[src/rtl/ram74189_access_ctrl_if.sv]
// Bus bundle between the two requesters, the 74189 access controller and the RAM pins.
// Handshake: a requester holds *_req (with stable *_we/*_addr/*_wdata) until it sees its one-cycle
// *_gnt; the controller latches the request on that edge and pulses *_done when the access completes.
interface ram74189_access_ctrl_if #(
  parameter int ADDR_W = 4,
  parameter int DATA_W = 4
);
  logic              a_req;
  logic              a_we;
  logic [ADDR_W-1:0] a_addr;
  logic [DATA_W-1:0] a_wdata;
  logic              a_gnt;
  logic              a_done;
  logic [DATA_W-1:0] a_rdata;

  logic              b_req;
  logic              b_we;
  logic [ADDR_W-1:0] b_addr;
  logic [DATA_W-1:0] b_wdata;
  logic              b_gnt;
  logic              b_done;
  logic [DATA_W-1:0] b_rdata;

  logic              ram_cs_n;
  logic              ram_we_n;
  logic [ADDR_W-1:0] ram_addr;
  logic [DATA_W-1:0] ram_din;
  logic [DATA_W-1:0] ram_dout;

  logic              busy;
  logic [1:0]        state;

  // Requesters and RAM side.
  modport master (
    output a_req, a_we, a_addr, a_wdata,
    input  a_gnt, a_done, a_rdata,
    output b_req, b_we, b_addr, b_wdata,
    input  b_gnt, b_done, b_rdata,
    input  ram_cs_n, ram_we_n, ram_addr, ram_din,
    output ram_dout,
    input  busy, state
  );

  // Controller side.
  modport slave (
    input  a_req, a_we, a_addr, a_wdata,
    output a_gnt, a_done, a_rdata,
    input  b_req, b_we, b_addr, b_wdata,
    output b_gnt, b_done, b_rdata,
    output ram_cs_n, ram_we_n, ram_addr, ram_din,
    input  ram_dout,
    output busy, state
  );
endinterface

[src/rtl/ram74189_access_ctrl.sv]
// Round-robin two-port sequencer for a 74189-style 16x4 RAM with complemented outputs.
// Every access runs IDLE -> SETUP -> STROBE x STROBE_CYCLES -> HOLD, all outputs registered.
module ram74189_access_ctrl #(
  parameter int ADDR_W        = 4,
  parameter int DATA_W        = 4,
  parameter int STROBE_CYCLES = 2
) (
  input logic                   clk,
  input logic                   reset,
  ram74189_access_ctrl_if.slave bus
);

  localparam logic [1:0] ST_IDLE   = 2'd0;
  localparam logic [1:0] ST_SETUP  = 2'd1;
  localparam logic [1:0] ST_STROBE = 2'd2;
  localparam logic [1:0] ST_HOLD   = 2'd3;

  localparam int              CNT_W    = (STROBE_CYCLES > 1) ? $clog2(STROBE_CYCLES) : 1;
  localparam logic [CNT_W-1:0] CNT_LAST = CNT_W'(STROBE_CYCLES - 1);

  logic [1:0]        state_q,    state_n;
  logic [CNT_W-1:0]  cnt_q,      cnt_n;
  logic              last_b_q,   last_b_n;
  logic              op_b_q,     op_b_n;
  logic              op_we_q,    op_we_n;
  logic [ADDR_W-1:0] addr_q,     addr_n;
  logic [DATA_W-1:0] din_q,      din_n;
  logic              cs_n_q,     cs_n_n;
  logic              we_n_q,     we_n_n;
  logic              a_gnt_q,    a_gnt_n;
  logic              b_gnt_q,    b_gnt_n;
  logic              a_done_q,   a_done_n;
  logic              b_done_q,   b_done_n;
  logic [DATA_W-1:0] a_rdata_q,  a_rdata_n;
  logic [DATA_W-1:0] b_rdata_q,  b_rdata_n;
  logic              busy_q,     busy_n;

  logic grant_a;
  logic grant_b;

  // On a tie the port that was not served last wins; last_b_q=1 means B was served last.
  assign grant_a = bus.a_req & (~bus.b_req | last_b_q);
  assign grant_b = bus.b_req & (~bus.a_req | ~last_b_q);

  always_comb begin
    state_n   = state_q;
    cnt_n     = cnt_q;
    last_b_n  = last_b_q;
    op_b_n    = op_b_q;
    op_we_n   = op_we_q;
    addr_n    = addr_q;
    din_n     = din_q;
    cs_n_n    = cs_n_q;
    we_n_n    = we_n_q;
    a_gnt_n   = 1'b0;
    b_gnt_n   = 1'b0;
    a_done_n  = 1'b0;
    b_done_n  = 1'b0;
    a_rdata_n = a_rdata_q;
    b_rdata_n = b_rdata_q;

    case (state_q)
      ST_IDLE: begin
        cs_n_n = 1'b1;
        we_n_n = 1'b1;
        if (grant_a || grant_b) begin
          state_n  = ST_SETUP;
          op_b_n   = grant_b;
          last_b_n = grant_b;
          a_gnt_n  = grant_a;
          b_gnt_n  = grant_b;
          // The only place the RAM address/data pins may change.
          if (grant_b) begin
            op_we_n = bus.b_we;
            addr_n  = bus.b_addr;
            din_n   = bus.b_wdata;
          end else begin
            op_we_n = bus.a_we;
            addr_n  = bus.a_addr;
            din_n   = bus.a_wdata;
          end
          cs_n_n = 1'b0;
          we_n_n = 1'b1;
        end
      end

      ST_SETUP: begin
        state_n = ST_STROBE;
        cnt_n   = '0;
        cs_n_n  = 1'b0;
        we_n_n  = ~op_we_q;
      end

      ST_STROBE: begin
        if (cnt_q == CNT_LAST) begin
          state_n  = ST_HOLD;
          cs_n_n   = 1'b1;
          we_n_n   = 1'b1;
          a_done_n = ~op_b_q;
          b_done_n = op_b_q;
          // The RAM drives the complement of the stored word.
          if (!op_we_q) begin
            if (op_b_q) b_rdata_n = ~bus.ram_dout;
            else        a_rdata_n = ~bus.ram_dout;
          end
        end else begin
          cnt_n = cnt_q + CNT_W'(1);
        end
      end

      ST_HOLD: begin
        state_n = ST_IDLE;
        cs_n_n  = 1'b1;
        we_n_n  = 1'b1;
      end

      default: begin
        state_n = ST_IDLE;
        cs_n_n  = 1'b1;
        we_n_n  = 1'b1;
      end
    endcase

    busy_n = (state_n != ST_IDLE);
  end

  always_ff @(posedge clk) begin
    if (reset) begin
      state_q   <= ST_IDLE;
      cnt_q     <= '0;
      last_b_q  <= 1'b1;
      op_b_q    <= 1'b0;
      op_we_q   <= 1'b0;
      addr_q    <= '0;
      din_q     <= '0;
      cs_n_q    <= 1'b1;
      we_n_q    <= 1'b1;
      a_gnt_q   <= 1'b0;
      b_gnt_q   <= 1'b0;
      a_done_q  <= 1'b0;
      b_done_q  <= 1'b0;
      a_rdata_q <= '0;
      b_rdata_q <= '0;
      busy_q    <= 1'b0;
    end else begin
      state_q   <= state_n;
      cnt_q     <= cnt_n;
      last_b_q  <= last_b_n;
      op_b_q    <= op_b_n;
      op_we_q   <= op_we_n;
      addr_q    <= addr_n;
      din_q     <= din_n;
      cs_n_q    <= cs_n_n;
      we_n_q    <= we_n_n;
      a_gnt_q   <= a_gnt_n;
      b_gnt_q   <= b_gnt_n;
      a_done_q  <= a_done_n;
      b_done_q  <= b_done_n;
      a_rdata_q <= a_rdata_n;
      b_rdata_q <= b_rdata_n;
      busy_q    <= busy_n;
    end
  end

  assign bus.a_gnt    = a_gnt_q;
  assign bus.b_gnt    = b_gnt_q;
  assign bus.a_done   = a_done_q;
  assign bus.b_done   = b_done_q;
  assign bus.a_rdata  = a_rdata_q;
  assign bus.b_rdata  = b_rdata_q;
  assign bus.ram_cs_n = cs_n_q;
  assign bus.ram_we_n = we_n_q;
  assign bus.ram_addr = addr_q;
  assign bus.ram_din  = din_q;
  assign bus.busy     = busy_q;
  assign bus.state    = state_q;

endmodule

[src/flat_wrapper.sv]
// flat-port wrapper written by rule: the top's interface ports become plain ports
module ram74189_access_ctrl_flat 
#(
  parameter int ADDR_W        = 4,
  parameter int DATA_W        = 4,
  parameter int STROBE_CYCLES = 2
)
  (clk, reset, bus_a_req, bus_a_we, bus_a_addr, bus_a_wdata, bus_a_gnt, bus_a_done, bus_a_rdata, bus_b_req, bus_b_we, bus_b_addr, bus_b_wdata, bus_b_gnt, bus_b_done, bus_b_rdata, bus_ram_cs_n, bus_ram_we_n, bus_ram_addr, bus_ram_din, bus_ram_dout, bus_busy, bus_state);
  ram74189_access_ctrl_if #(.ADDR_W(ADDR_W), .DATA_W(DATA_W)) bus_i ();
  input logic clk;
  input logic reset;
  input wire logic [$bits(bus_i.a_req)-1:0] bus_a_req;
  input wire logic [$bits(bus_i.a_we)-1:0] bus_a_we;
  input wire logic [$bits(bus_i.a_addr)-1:0] bus_a_addr;
  input wire logic [$bits(bus_i.a_wdata)-1:0] bus_a_wdata;
  output wire logic [$bits(bus_i.a_gnt)-1:0] bus_a_gnt;
  output wire logic [$bits(bus_i.a_done)-1:0] bus_a_done;
  output wire logic [$bits(bus_i.a_rdata)-1:0] bus_a_rdata;
  input wire logic [$bits(bus_i.b_req)-1:0] bus_b_req;
  input wire logic [$bits(bus_i.b_we)-1:0] bus_b_we;
  input wire logic [$bits(bus_i.b_addr)-1:0] bus_b_addr;
  input wire logic [$bits(bus_i.b_wdata)-1:0] bus_b_wdata;
  output wire logic [$bits(bus_i.b_gnt)-1:0] bus_b_gnt;
  output wire logic [$bits(bus_i.b_done)-1:0] bus_b_done;
  output wire logic [$bits(bus_i.b_rdata)-1:0] bus_b_rdata;
  output wire logic [$bits(bus_i.ram_cs_n)-1:0] bus_ram_cs_n;
  output wire logic [$bits(bus_i.ram_we_n)-1:0] bus_ram_we_n;
  output wire logic [$bits(bus_i.ram_addr)-1:0] bus_ram_addr;
  output wire logic [$bits(bus_i.ram_din)-1:0] bus_ram_din;
  input wire logic [$bits(bus_i.ram_dout)-1:0] bus_ram_dout;
  output wire logic [$bits(bus_i.busy)-1:0] bus_busy;
  output wire logic [$bits(bus_i.state)-1:0] bus_state;
  assign bus_i.a_req = bus_a_req;
  assign bus_i.a_we = bus_a_we;
  assign bus_i.a_addr = bus_a_addr;
  assign bus_i.a_wdata = bus_a_wdata;
  assign bus_a_gnt = bus_i.a_gnt;
  assign bus_a_done = bus_i.a_done;
  assign bus_a_rdata = bus_i.a_rdata;
  assign bus_i.b_req = bus_b_req;
  assign bus_i.b_we = bus_b_we;
  assign bus_i.b_addr = bus_b_addr;
  assign bus_i.b_wdata = bus_b_wdata;
  assign bus_b_gnt = bus_i.b_gnt;
  assign bus_b_done = bus_i.b_done;
  assign bus_b_rdata = bus_i.b_rdata;
  assign bus_ram_cs_n = bus_i.ram_cs_n;
  assign bus_ram_we_n = bus_i.ram_we_n;
  assign bus_ram_addr = bus_i.ram_addr;
  assign bus_ram_din = bus_i.ram_din;
  assign bus_i.ram_dout = bus_ram_dout;
  assign bus_busy = bus_i.busy;
  assign bus_state = bus_i.state;
  ram74189_access_ctrl #(.ADDR_W(ADDR_W), .DATA_W(DATA_W), .STROBE_CYCLES(STROBE_CYCLES)) u_core (.clk(clk), .reset(reset), .bus(bus_i));
endmodule
[config.mk]
export PLATFORM = ihp-sg13g2
export DESIGN_NAME = ram74189_access_ctrl_flat
export DESIGN_NICKNAME = d
export VERILOG_FILES = /design/src/rtl/ram74189_access_ctrl_if.sv /design/src/rtl/ram74189_access_ctrl.sv /design/src/flat_wrapper.sv
export SDC_FILE = /design/constraint.sdc
export NUM_CORES = 1
export LEC_CHECK = 0
export CORE_MARGIN = 17
export CORE_UTILIZATION = 55
export CTS_CLUSTER_SIZE = 6
export DETAILED_ROUTE_END_ITERATION = 7
export DONT_BUFFER_PORTS = 1
export GPL_TIMING_DRIVEN = 0
export PLACE_DENSITY = 0.84
export SETUP_SLACK_MARGIN = 0.2
export SYNTH_ARGS = -nofsm -noshare
export SYNTH_HDL_FRONTEND = slang
export SYNTH_SLANG_ARGS = --single-unit
export TNS_END_PERCENT = 30
[constraint.sdc]
create_clock -name clk -period 1.45 [get_ports clk]
set_input_delay 0.3625 -clock clk [delete_from_list [all_inputs] [get_ports clk]]
set_output_delay 0.3625 -clock clk [all_outputs]
set_load 0.02 [all_outputs]
Yosys cells after proc, flatten, opt, wreduce, memory -nomap -nowiden
Index checks and enable logic that the tools add are counted. W data, S select, Z words.

Bits in registers: 29. Output and inout port bits: 25. Logic and storage cells: 57.

Add/sub/neg operators: 1. Eq/ne operators: 4. Multiplexer cells: 12. Bitwise logic cells: 14. Reductions and logical operators: 10.

Operators with widths (number): $not A1 Y1 (9); $mux W4 (2); $pmux W2 S4 (1); $reduce_and A4 Y1 (2); $reduce_or A3 Y1 (2); $eq A2 B2 Y1 const B (2); $mux W1 (4); $mux W2 (2); $not A4 Y4 (1); $pmux W1 S4 (1); $reduce_bool A2 Y1 (2); $pmux W1 S3 (1); $and A1 B1 Y1 (2); $eq A2 B1 Y1 const B (1); $logic_not A2 Y1 (1); $ne A2 B1 Y1 const B (1); $or A1 B1 Y1 (2); $pmux W1 S2 (1); $reduce_and A2 Y1 (1); $reduce_or A2 Y1 (1); $add A1 B1 Y1 const B (1); $logic_or A1 B1 Y1 (1).

Depth between registers and ports, before layout
Gate-level depths: netlist of run 1.

Depth in word-level cells: 7. Gate-level depth with buffers: 5. Depth with buffers taken out: 3.

Worst setup path before layout of run 1
Ideal clock, no wire load.

Kind: register to register. Start: register u_core.state_q[1] (netlist: u_core.bus.state[1]). End: register u_core.b_rdata_q[0] (netlist: u_core.bus.b_rdata[0]). Setup time: 0.118 ns. Arrival: 0.879 ns. Required time: 1.332 ns. Setup slack: 0.453 ns. Cell stages (with the launch flop): 4. Path buffers: 0. Clock period less this slack: 0.997 ns. Cell sequence: dfrbpq_1 nor2b_2 nand4_1 mux2_1.

Word-level cells in the longest chain between the ends: 2.

RTL lines: start, declared (RTL line ram74189_access_ctrl.sv:21) `logic [1:0] state_q, state_n;`; start signal, assigned (RTL line ram74189_access_ctrl.sv:146) `state_q <= state_n;`; $eq A2 B2 Y1 (RTL line ram74189_access_ctrl.sv:62) `case (state_q)`; $reduce_and A4 Y1 (no source line); end signal, assigned (RTL line ram74189_access_ctrl.sv:160) `b_rdata_q <= b_rdata_n;`; end, declared (RTL line ram74189_access_ctrl.sv:35) `logic [DATA_W-1:0] b_rdata_q, b_rdata_n;`.

Every way passes these cells. A chain may end at the register's enable or synchronous reset.

Worst setup path in the final report of run 1
Start: register u_core.state_q[1] (netlist: u_core.bus.state[1]). End: register u_core.op_we_q.

Word-level cells in the longest chain between the ends: 2.

RTL lines: $logic_not A2 Y1 (RTL line ram74189_access_ctrl.sv:62); $reduce_and A2 Y1 (no source line); end signal, assigned (RTL line ram74189_access_ctrl.sv:150) `op_we_q <= op_we_n;`; end, declared (RTL line ram74189_access_ctrl.sv:25) `logic op_we_q, op_we_n;`.

Every way passes these cells.

==> metrics.yaml, run 1 <==
ys_warn_count: 1
endpoint_kind: "flip-flop"
grt.total_usage: 0.0710
max_clock_freq_mhz: 867
final-hold-violation-count: 0
slew_headroom: 0.857
tns_ps: 0
placed_area_sq_um: 2880
clkTransAtPathRegs_ps: 50
critical-path-max-stage-delay_ps: 240
fin_area_sq_um: 3000
clk_latency_ps: 230
diodes: 0
numPortBuffers: 0
switching_share: 0.204
rsz0062_at_grt: "false"
fin_crit_sh: 0.795
maxSlewViolCount: 0
synth.distinct_cells: 26
cts_made_buffers: 9
crit_type: "reg2reg"
post-route-util: 0.684
antenna_found_initial: 0
num_rows: 17
maxCapViolCount: 0
internal-power_mw: 1.36
synth_compound_area_frac: 0.163
cts_root_buf: "buf_2"
gp_congestion: 0.529
ys_dominant_reg_cell: "dfrbpq_1"
synth.cell_area_sq_um: 2600
timing.final.ws_setup_ps: 297
syn_to_final_growth_pct: 15.2
cp-startpoint: "u_core.bus.state[1]$_SDFF_PP0_"
dp_cells: 184
vias_per_cell: 6.01
synth-seq-area-share: 0.546
path_cells: "or2_2 -> buf_1 -> or2_1 -> buf_4 -> buf_1 -> a221oi_1"
post-route-drc-count: 0
cp-start-kind: "flip-flop"
min_period_ps: 1150
worst_path_most_repeated_cell: "buf_1"
dp_hpwl_mm: 4.16
grt_max_degree: 10
fill_cells: 205
first_iter_violations: 59
io_pins: 51
ys_ff_latch: 29
tightest_slew_ps: 359
antenna_left: 0
clockBufferDepth: 2
holdCritStartpoint: "bus_a_req"
power.leakage_nw: 102
synth_simple_gate_area_share: 0.170
slowest_stage: "dfrbpq_2"
p_clk_frac: 0.179
outcome: "finished clean"
vdd_drop_max_mv: 2.87
core-area_sq_um: 4380
clkSinkCount: 29
vias: 1183
grt_pass1_vias: 1204
power_density_nw_per_um2: 569
drt_pass1_iterations: 4
min_path_type: "in2reg"
power_frac_seq: 0.713
drv_fanout: 0
fp.dieW_microns: 103
dp_slack_ps: 190
wl_per_cell_microns: 25.9
finClkSkew_ps: 9.59
cts_tree: "done"
syn_area_per_cell_sq_um: 17.9
routed_wl_mm: 5.11
combinationalPowerShare: 0.108
gr-total-overflow: 0
num-nets-final: 222
final_cells: 197
start_util: 0.594
synth_mux_area_frac: 0.0558
synth_cells: 145
critical_path.top_delay_family: "buffers and inverters"
setup_violations: 0
synth_xor_area_frac: 0
die_y_microns: 103
dieArea_sq_um: 10600
required_ps: 1530
nWellTaps: 0
arrival_ps: 1240
r2r_start: "u_core.bus.state[1]$_SDFF_PP0_"
drive_above_1_share: 0.0914
cts_max_level: 3
path_buf_inv: 3
synth_comb_area_leader: "simple AND/OR/NAND/NOR gates"
grt_pass1_wl_mm: 7.85
p_switching_uw: 348
path_max_fanout: 8
registers in the layout, summed over array words and instances, names as in the netlist:
signal / cells
u_core.bus.state: 2
u_core.bus.ram_addr: 4
u_core.bus.a_done: 1
u_core.bus.busy: 1
u_core.bus.a_rdata: 4
u_core.bus.ram_cs_n: 1
u_core.bus.b_rdata: 4
u_core.bus.ram_we_n: 1
u_core.cnt_q: 1
u_core.last_b_q: 1
u_core.bus.b_done: 1
u_core.bus.a_gnt: 1
u_core.bus.b_gnt: 1
u_core.op_b_q: 1
u_core.bus.ram_din: 4
u_core.op_we_q: 1
metal layers:
layer   vias up  part of all wire  wire [microns]  track usage
Metal3       51              0.39            2020        0.102
Metal4        0             0.058             296      0.00231
Metal2      515              0.55            2800        0.193
Metal5        -                 0               0            0
Metal1      617                 -               -            -
power by group through the flow:
stage	registers, mW	clock network, mW	logic [mW]
finish	1.22	0.305	0.184
global route	1.22	0.360	0.205
CTS	1.22	0.315	0.176
detailed placement	1.23	0	0.175
global placement	1.23	0	0.156
floorplan	1.22	0	0.134
cell usage in the layout (no fill, tap or decap):
cell type / count
or3_1: 1
buf_2: 12
and2_1: 11
dfrbpq_2: 2
and4_1: 1
nand2_1: 1
nand2b_2: 1
o21ai_1: 15
nor4_1: 3
nand2b_1: 1
buf_4: 1
buf_1: 19
nor2b_1: 9
nand3_1: 1
nor3_1: 5
or4_1: 1
dfrbpq_1: 27
nor2_1: 8
nand4_1: 1
mux2_1: 8
tiehi: 29
a21oi_1: 3
nor2b_2: 1
inv_1: 16
a221oi_1: 18
or2_1: 1
or2_2: 1
worst reg2reg max path, delay by kind of cell (launching register included):
kind / cells / stage delay [ps]
AOI/OAI and AO/OA: 1 / 180
buffers and inverters: 3 / 330
DFF: 1 / 240
and+or+nand+nor: 2 / 270
cell families (layout without fill, tap and decap cells):
kind of cell | count (synthesis) | after routing
compound gates | 36 | 36
buf+inv | 24 | 48
flops | 29 | 29
mux | 8 | 8
other cells | 1 | 29
simple gates | 47 | 47
worst paths after layout:
kind	endpoint	slack [ps]	depth (start not counted)
max	u_core.op_we_q$_SDFFE_PP0P_	300	6
min	u_core.bus.a_gnt$_SDFF_PP0_	230	2
max reg2reg	u_core.op_we_q$_SDFFE_PP0P_	300	6
min reg2reg	u_core.bus.a_done$_SDFF_PP0_	350	1
synthesized netlist by cell type, types with 3 or more instances:
cell type / instances / area [sq um]
dfrbpq_1: 29 / 1420
a221oi_1: 18 / 261
o21ai_1: 15 / 136
inv_1: 13 / 70.8
and2_1: 11 / 99.8
buf_1: 9 / 65.3
nor2b_1: 9 / 81.6
mux2_1: 8 / 145
nor2_1: 8 / 58.1
nor3_1: 5 / 45.4
a21oi_1: 3 / 27.2
nor4_1: 3 / 32.7
final cells by class:
| class | count | area [sq um] | area share |
|---|---|---|---|
| flip-flops and latches | 29 | 1420 | 0.475 |
| tie cells | 29 | 210 | 0.0703 |
| plain buffers | 11 | 88.9 | 0.0297 |
| inverters | 13 | 70.8 | 0.0236 |
| repair buffers | 12 | 90.7 | 0.0303 |
| clock inverters | 3 | 16.3 | 0.00545 |
| multi-input cells | 91 | 1010 | 0.338 |
| clock buffers | 9 | 81.6 | 0.0273 |
what timing repair did:
item | CTS | global route
setup buffers | 0 | 1
hold buffers | 0 | 0
gates resized for setup | 1 | 2
endpoints found under the setup margin | 5 | 7
through the flow:
step / hold WS [ps] / power, mW
after floorplan: 279 / 1.35
after global placement: 312 / 1.39
after detailed placement: 328 / 1.41
after CTS: 219 / 1.71
after global routing: 201 / 1.78
final: 230 / 1.71
(Power assumes the default switching activity.)
==> run 2, diff against run 1 <==
--- a/config.mk
+++ b/config.mk
@@ -11,7 +11,7 @@
 export DETAILED_ROUTE_END_ITERATION = 7
 export DONT_BUFFER_PORTS = 1
 export GPL_TIMING_DRIVEN = 0
-export PLACE_DENSITY = 0.84
+export PLACE_DENSITY = 0.87
 export SETUP_SLACK_MARGIN = 0.2
 export SYNTH_ARGS = -nofsm -noshare
 export SYNTH_HDL_FRONTEND = slang
==> constraint.sdc (replaced) <==
create_clock -name clk -period 1 [get_ports clk]
set_input_delay 0.25 -clock clk [delete_from_list [all_inputs] [get_ports clk]]
set_output_delay 0.25 -clock clk [all_outputs]
set_load 0.02 [all_outputs]
==> metrics.yaml, run 2 (synthesis gave the netlist of run 1 again) <==
r2r_start: "u_core.bus.state[0]$_SDFF_PP0_"
layout_common_cells: "tiehi, dfrbpq_1, buf_1"
path_buf_inv: 3
dp_cells: 184
maxSlewViolCount: 0
tightest_slew_ps: 193
critical_path.top_delay_family: "simple AND/OR/NAND/NOR gates"
dieArea_sq_um: 10600
wl_metal2_mm: 2.98
slowest_stage: "dfrbpq_2"
wl_metal4_microns: 370
cts_made_buffers: 9
gp_congestion: 0.498
hold_depth: 2
finalPower_mw: 2.63
num_rows: 17
hold_end: "u_core.bus.ram_addr[1]$_SDFFE_PP0P_"
required_ps: 1090
vias_per_cell: 5.98
antenna_left: 0
critical-path-max-stage-delay_ps: 250
clk_latency_ps: 240
path_cells: "or2_2 -> buf_8 -> or2_1 -> buf_8 -> buf_8 -> a221oi_1"
io_pins: 51
antenna_found_initial: 0
slew_headroom: 0.923
cp-start-kind: "flip-flop"
rsz0062_at_grt: "true"
gr-total-overflow: 0
cts_max_level: 3
power_density_nw_per_um2: 822
dp_hpwl_mm: 4.33
fp.dieW_microns: 103
worst_path_most_repeated_cell: "buf_8"
dr_wl_metal3_mm: 2.22
drive_above_1_share: 0.117
violations: "negative setup slack"
vias: 1231
holdWs_ps: 124
timing.final.ws_setup_ps: -54.6
holdCritStartpoint: "bus_a_addr[1]"
final_common_cell: "tiehi"
endpoint_kind: "flip-flop"
start_util: 0.594
vdd_drop_max_mv: 6.21
grt_max_degree: 9
min_period_ps: 1050
maxCapViolCount: 0
fin_crit_sh: 1.05
rr_endpoint: "u_core.bus.ram_din[1]$_SDFFE_PP0P_"
arrival_ps: 1140
finClkSkew_ps: 10.1
final-hold-violation-count: 0
path_max_fanout: 7
clockBufferDepth: 2
grt.total_usage: 0.0792
diodes: 0
outcome: "finished, violations left"
crit_type: "reg2reg"
routed_wl_mm: 5.57
drt_pass1_iterations: 4
syn_to_final_growth_pct: 22.9
power.leakage_nw: 94.9
post-route-drc-count: 0
clkSinkCount: 29
final_cells: 206
fill_cells: 181
cts_root_buf: "buf_2"
first_iter_violations: 77
ff2ff_path_depth: 6
setup_violations: 9
numPortBuffers: 0
min_path_type: "in2reg"
max_clock_freq_mhz: 948
grt_pass1_vias: 1215
grt_pass1_wl_mm: 8.70
num-nets-final: 228
drv_fanout: 0
nWellTaps: 0
core-area_sq_um: 4380
clkTransAtPathRegs_ps: 60
r2r_slack_ps: -50
die_y_microns: 103
wl_per_cell_microns: 27.0
cts_tree: "done"
[run 2: cell types whose count changed in the layout (fill, tap and decap cells not counted), sizes merged]
| cell | change |
|---|---|
| buf | +9 |
[run 2: worst max-delay path by stage]
stage                                     endpoint  slack, ps  cells past startpoint                            from
6_report        u_core.bus.ram_din[1]$_SDFFE_PP0P_        -50                      6  u_core.bus.state[0]$_SDFF_PP0_
5_1_grt        u_core.bus.ram_addr[0]$_SDFFE_PP0P_       -110                      6  u_core.bus.state[0]$_SDFF_PP0_
4_1_cts         u_core.bus.ram_din[2]$_SDFFE_PP0P_        -50                      6  u_core.bus.state[0]$_SDFF_PP0_
3_5_place_dp    u_core.bus.ram_din[2]$_SDFFE_PP0P_       -150                      6  u_core.bus.state[1]$_SDFF_PP0_
3_3_place_gp    u_core.bus.b_rdata[1]$_SDFFE_PP0P_        -40                      3  u_core.bus.state[1]$_SDFF_PP0_
2_1_floorplan   u_core.bus.b_rdata[0]$_SDFFE_PP0P_        100                      3  u_core.bus.state[1]$_SDFF_PP0_
[run 2: area by class of cell]
type / count / area [sq um] / share of cell area
sequential: 29 / 1420 / 0.446
buffer: 11 / 131 / 0.0409
clock inverter: 3 / 16.3 / 0.00511
timing repair buffer: 18 / 209 / 0.0653
inverter: 13 / 70.8 / 0.0221
clock buffer: 12 / 103 / 0.0324
multi-input combinational: 91 / 1030 / 0.323
tie: 29 / 210 / 0.0659
[run 2: repair_timing]
item | CTS | global route
pin swaps | 7 | 10
hold buffers | 0 | 0
setup buffers | 3 | 4
endpoints found under the setup margin | 21 | 23
gates cloned | 0 | 0
hold endpoints to repair | 0 | 0
resized for setup | 10 | 3
[run 2: per-stage QoR]
| step | util | area, sq um | setup slack [ps] | TNS [ps] |
|---|---|---|---|---|
| 2_1_floorplan | - | 2830 | 103 | 0 |
| 3_3_place_gp | 0.647 | 2830 | -38.5 | -135 |
| 3_5_place_dp | 0.665 | 2910 | -147 | -1290 |
| 4_1_cts | 0.716 | 3140 | -52.7 | -477 |
| 5_1_grt | 0.729 | 3200 | -112 | -979 |
| 6_report | 0.729 | 3200 | -54.6 | -306 |
[run 2: metal layers]
metal   up-vias  track usage  part of all wire
Metal4        0      0.00139             0.066
Metal1      635            -                 -
Metal2      544        0.221              0.53
Metal3       52        0.109              0.40
Metal5        -            0                 0
[run 2: power by group]
group	switching (mW)	internal (mW)	total [mW]
Sequential	0.0902	1.67	1.76
Clock	0.283	0.218	0.501
Combinational	0.179	0.183	0.363
Total	0.552	2.07	2.63
[run 2: worst reg2reg max path: stages (launching register included)]
cell and delay [ps]:
dfrbpq_2 250, or2_2 160, buf_8 80, or2_1 120, buf_8 90, buf_8 70
a221oi_1 140
==> run 3, diff against run 2 <==
--- a/config.mk
+++ b/config.mk
@@ -5,13 +5,15 @@
 export SDC_FILE = /design/constraint.sdc
 export NUM_CORES = 1
 export LEC_CHECK = 0
+export CELL_PAD_IN_SITES_DETAIL_PLACEMENT = 0
+export CELL_PAD_IN_SITES_GLOBAL_PLACEMENT = 1
 export CORE_MARGIN = 17
-export CORE_UTILIZATION = 55
+export CORE_UTILIZATION = 43
 export CTS_CLUSTER_SIZE = 6
 export DETAILED_ROUTE_END_ITERATION = 7
 export DONT_BUFFER_PORTS = 1
 export GPL_TIMING_DRIVEN = 0
-export PLACE_DENSITY = 0.87
+export PLACE_DENSITY = 0.86
 export SETUP_SLACK_MARGIN = 0.2
 export SYNTH_ARGS = -nofsm -noshare
 export SYNTH_HDL_FRONTEND = slang
==> metrics.yaml, run 3 (synthesis gave the netlist of run 1 again) <==
wl_metal2_mm: 3.09
wl_per_cell_microns: 27.9
grtUsagemetal3: 0.100
io_pins: 51
grt_max_degree: 9
cts_root_buf: "buf_4"
timing.final.ws_setup_ps: -34.8
nWellTaps: 0
min_path_type: "in2reg"
cp-start-kind: "flip-flop"
die_y_microns: 112
cts_max_level: 3
clockBufferDepth: 2
routed_wl_mm: 5.71
clkTransAtPathRegs_ps: 40
finalPower_mw: 2.79
vdd_drop_max_mv: 5.78
fp.dieW_microns: 112
slew_headroom: 0.915
setup_violations: 8
dp_hpwl_mm: 4.40
maxCapViolCount: 0
cts_tree: "done"
post-route-util: 0.548
dieArea_sq_um: 12500
diodes: 0
dr_wl_metal3_mm: 2.39
cts_made_buffers: 9
final_common_cell: "tiehi"
maxSlewViolCount: 0
metal2_usage: 0.167
core-area_sq_um: 5840
violations: "negative setup slack"
crit_type: "reg2reg"
layout_common_cells: "tiehi, dfrbpq_1, buf_1"
drive_above_1_share: 0.107
max_clock_freq_mhz: 966
outcome: "finished, violations left"
vias: 1249
wl_metal4_microns: 229
clkSinkCount: 29
gp_congestion: 0.579
start_util: 0.445
path_max_fanout: 8
num-nets-final: 226
fin_crit_sh: 1.03
numPortBuffers: 0
grt.total_usage: 0.0647
num_rows: 20
grt_pass1_wl_mm: 8.48
drt_pass1_iterations: 4
grt_pass1_vias: 1227
tightest_slew_ps: 212
finClkSkew_ps: 6.52
grt_use_metal4: 0
power_density_nw_per_um2: 869
antenna_found_initial: 0
vias_per_cell: 6.09
drv_fanout: 0
final-hold-violation-count: 0
arrival_ps: 1100
power.leakage_nw: 178
rsz0062_at_grt: "true"
gr-total-overflow: 0
min_period_ps: 1030
top_usage_layer: "Metal2"
first_iter_violations: 97
clk_latency_ps: 220
required_ps: 1070
antenna_left: 0
endpoint_kind: "flip-flop"
dp_slack_ps: -182
cts_hold_buf: 0
syn_to_final_growth_pct: 23.2
post-route-drc-count: 0
## run 3: layout make-up
type | instances | area, sq um
tie cells | 29 | 210
multi-input cells | 91 | 1010
clock buffers | 13 | 160
repair buffers | 16 | 180
clock inverters | 3 | 16.3
flip-flops and latches | 29 | 1420
plain buffers | 11 | 131
fillers | 332 | 2640
inverters | 13 | 70.8
## run 3: timing repair
action,CTS,global route
pin swaps,10,5
resized for setup,9,1
setup buffers,3,2
setup endpoints to repair,21,21
## run 3: worst paths after layout
kind / startpoint / to / slack (ps) / cells past startpoint
worst max-delay path: u_core.bus.state[0]$_SDFF_PP0_ / u_core.bus.ram_addr[0]$_SDFFE_PP0P_ / -30 / 6
worst min-delay path: bus_a_req / u_core.bus.a_gnt$_SDFF_PP0_ / 130 / 2
worst max register to register: u_core.bus.state[0]$_SDFF_PP0_ / u_core.bus.ram_addr[0]$_SDFFE_PP0P_ / -30 / 6
worst min register to register: u_core.bus.state[0]$_SDFF_PP0_ / u_core.bus.state[0]$_SDFF_PP0_ / 360 / 1
## run 3: through the flow
stage | instance area, sq um | setup TNS [ps] | std cells | hold WS [ps]
after global routing | 3200 | -728 | 205 | 135
after global placement | 2830 | -256 | 173 | 319
after detailed placement | 2910 | -1400 | 184 | 329
after CTS | 3180 | -380 | 203 | 123
final | 3200 | -144 | 205 | 132
after floorplan | 2830 | 0 | 173 | 278
## run 3: critical path, stage by stage, from the launching register on
cell      delay [ps]
dfrbpq_2         240
or2_2            160
buf_8             80
or2_1            110
buf_8             80
buf_16            70
a221oi_1         150
## run 3: report_power, final
group / switching, mW / internal [mW]
clock network: 0.288 / 0.382
registers: 0.0908 / 1.68
logic: 0.176 / 0.169
total: 0.555 / 2.23
## run 3: layer usage
metal	vias to the layer above	share of wire
Metal1	628	-
Metal2	566	0.54
Metal3	53	0.42
Metal4	2	0.040
Metal5	-	0.0011
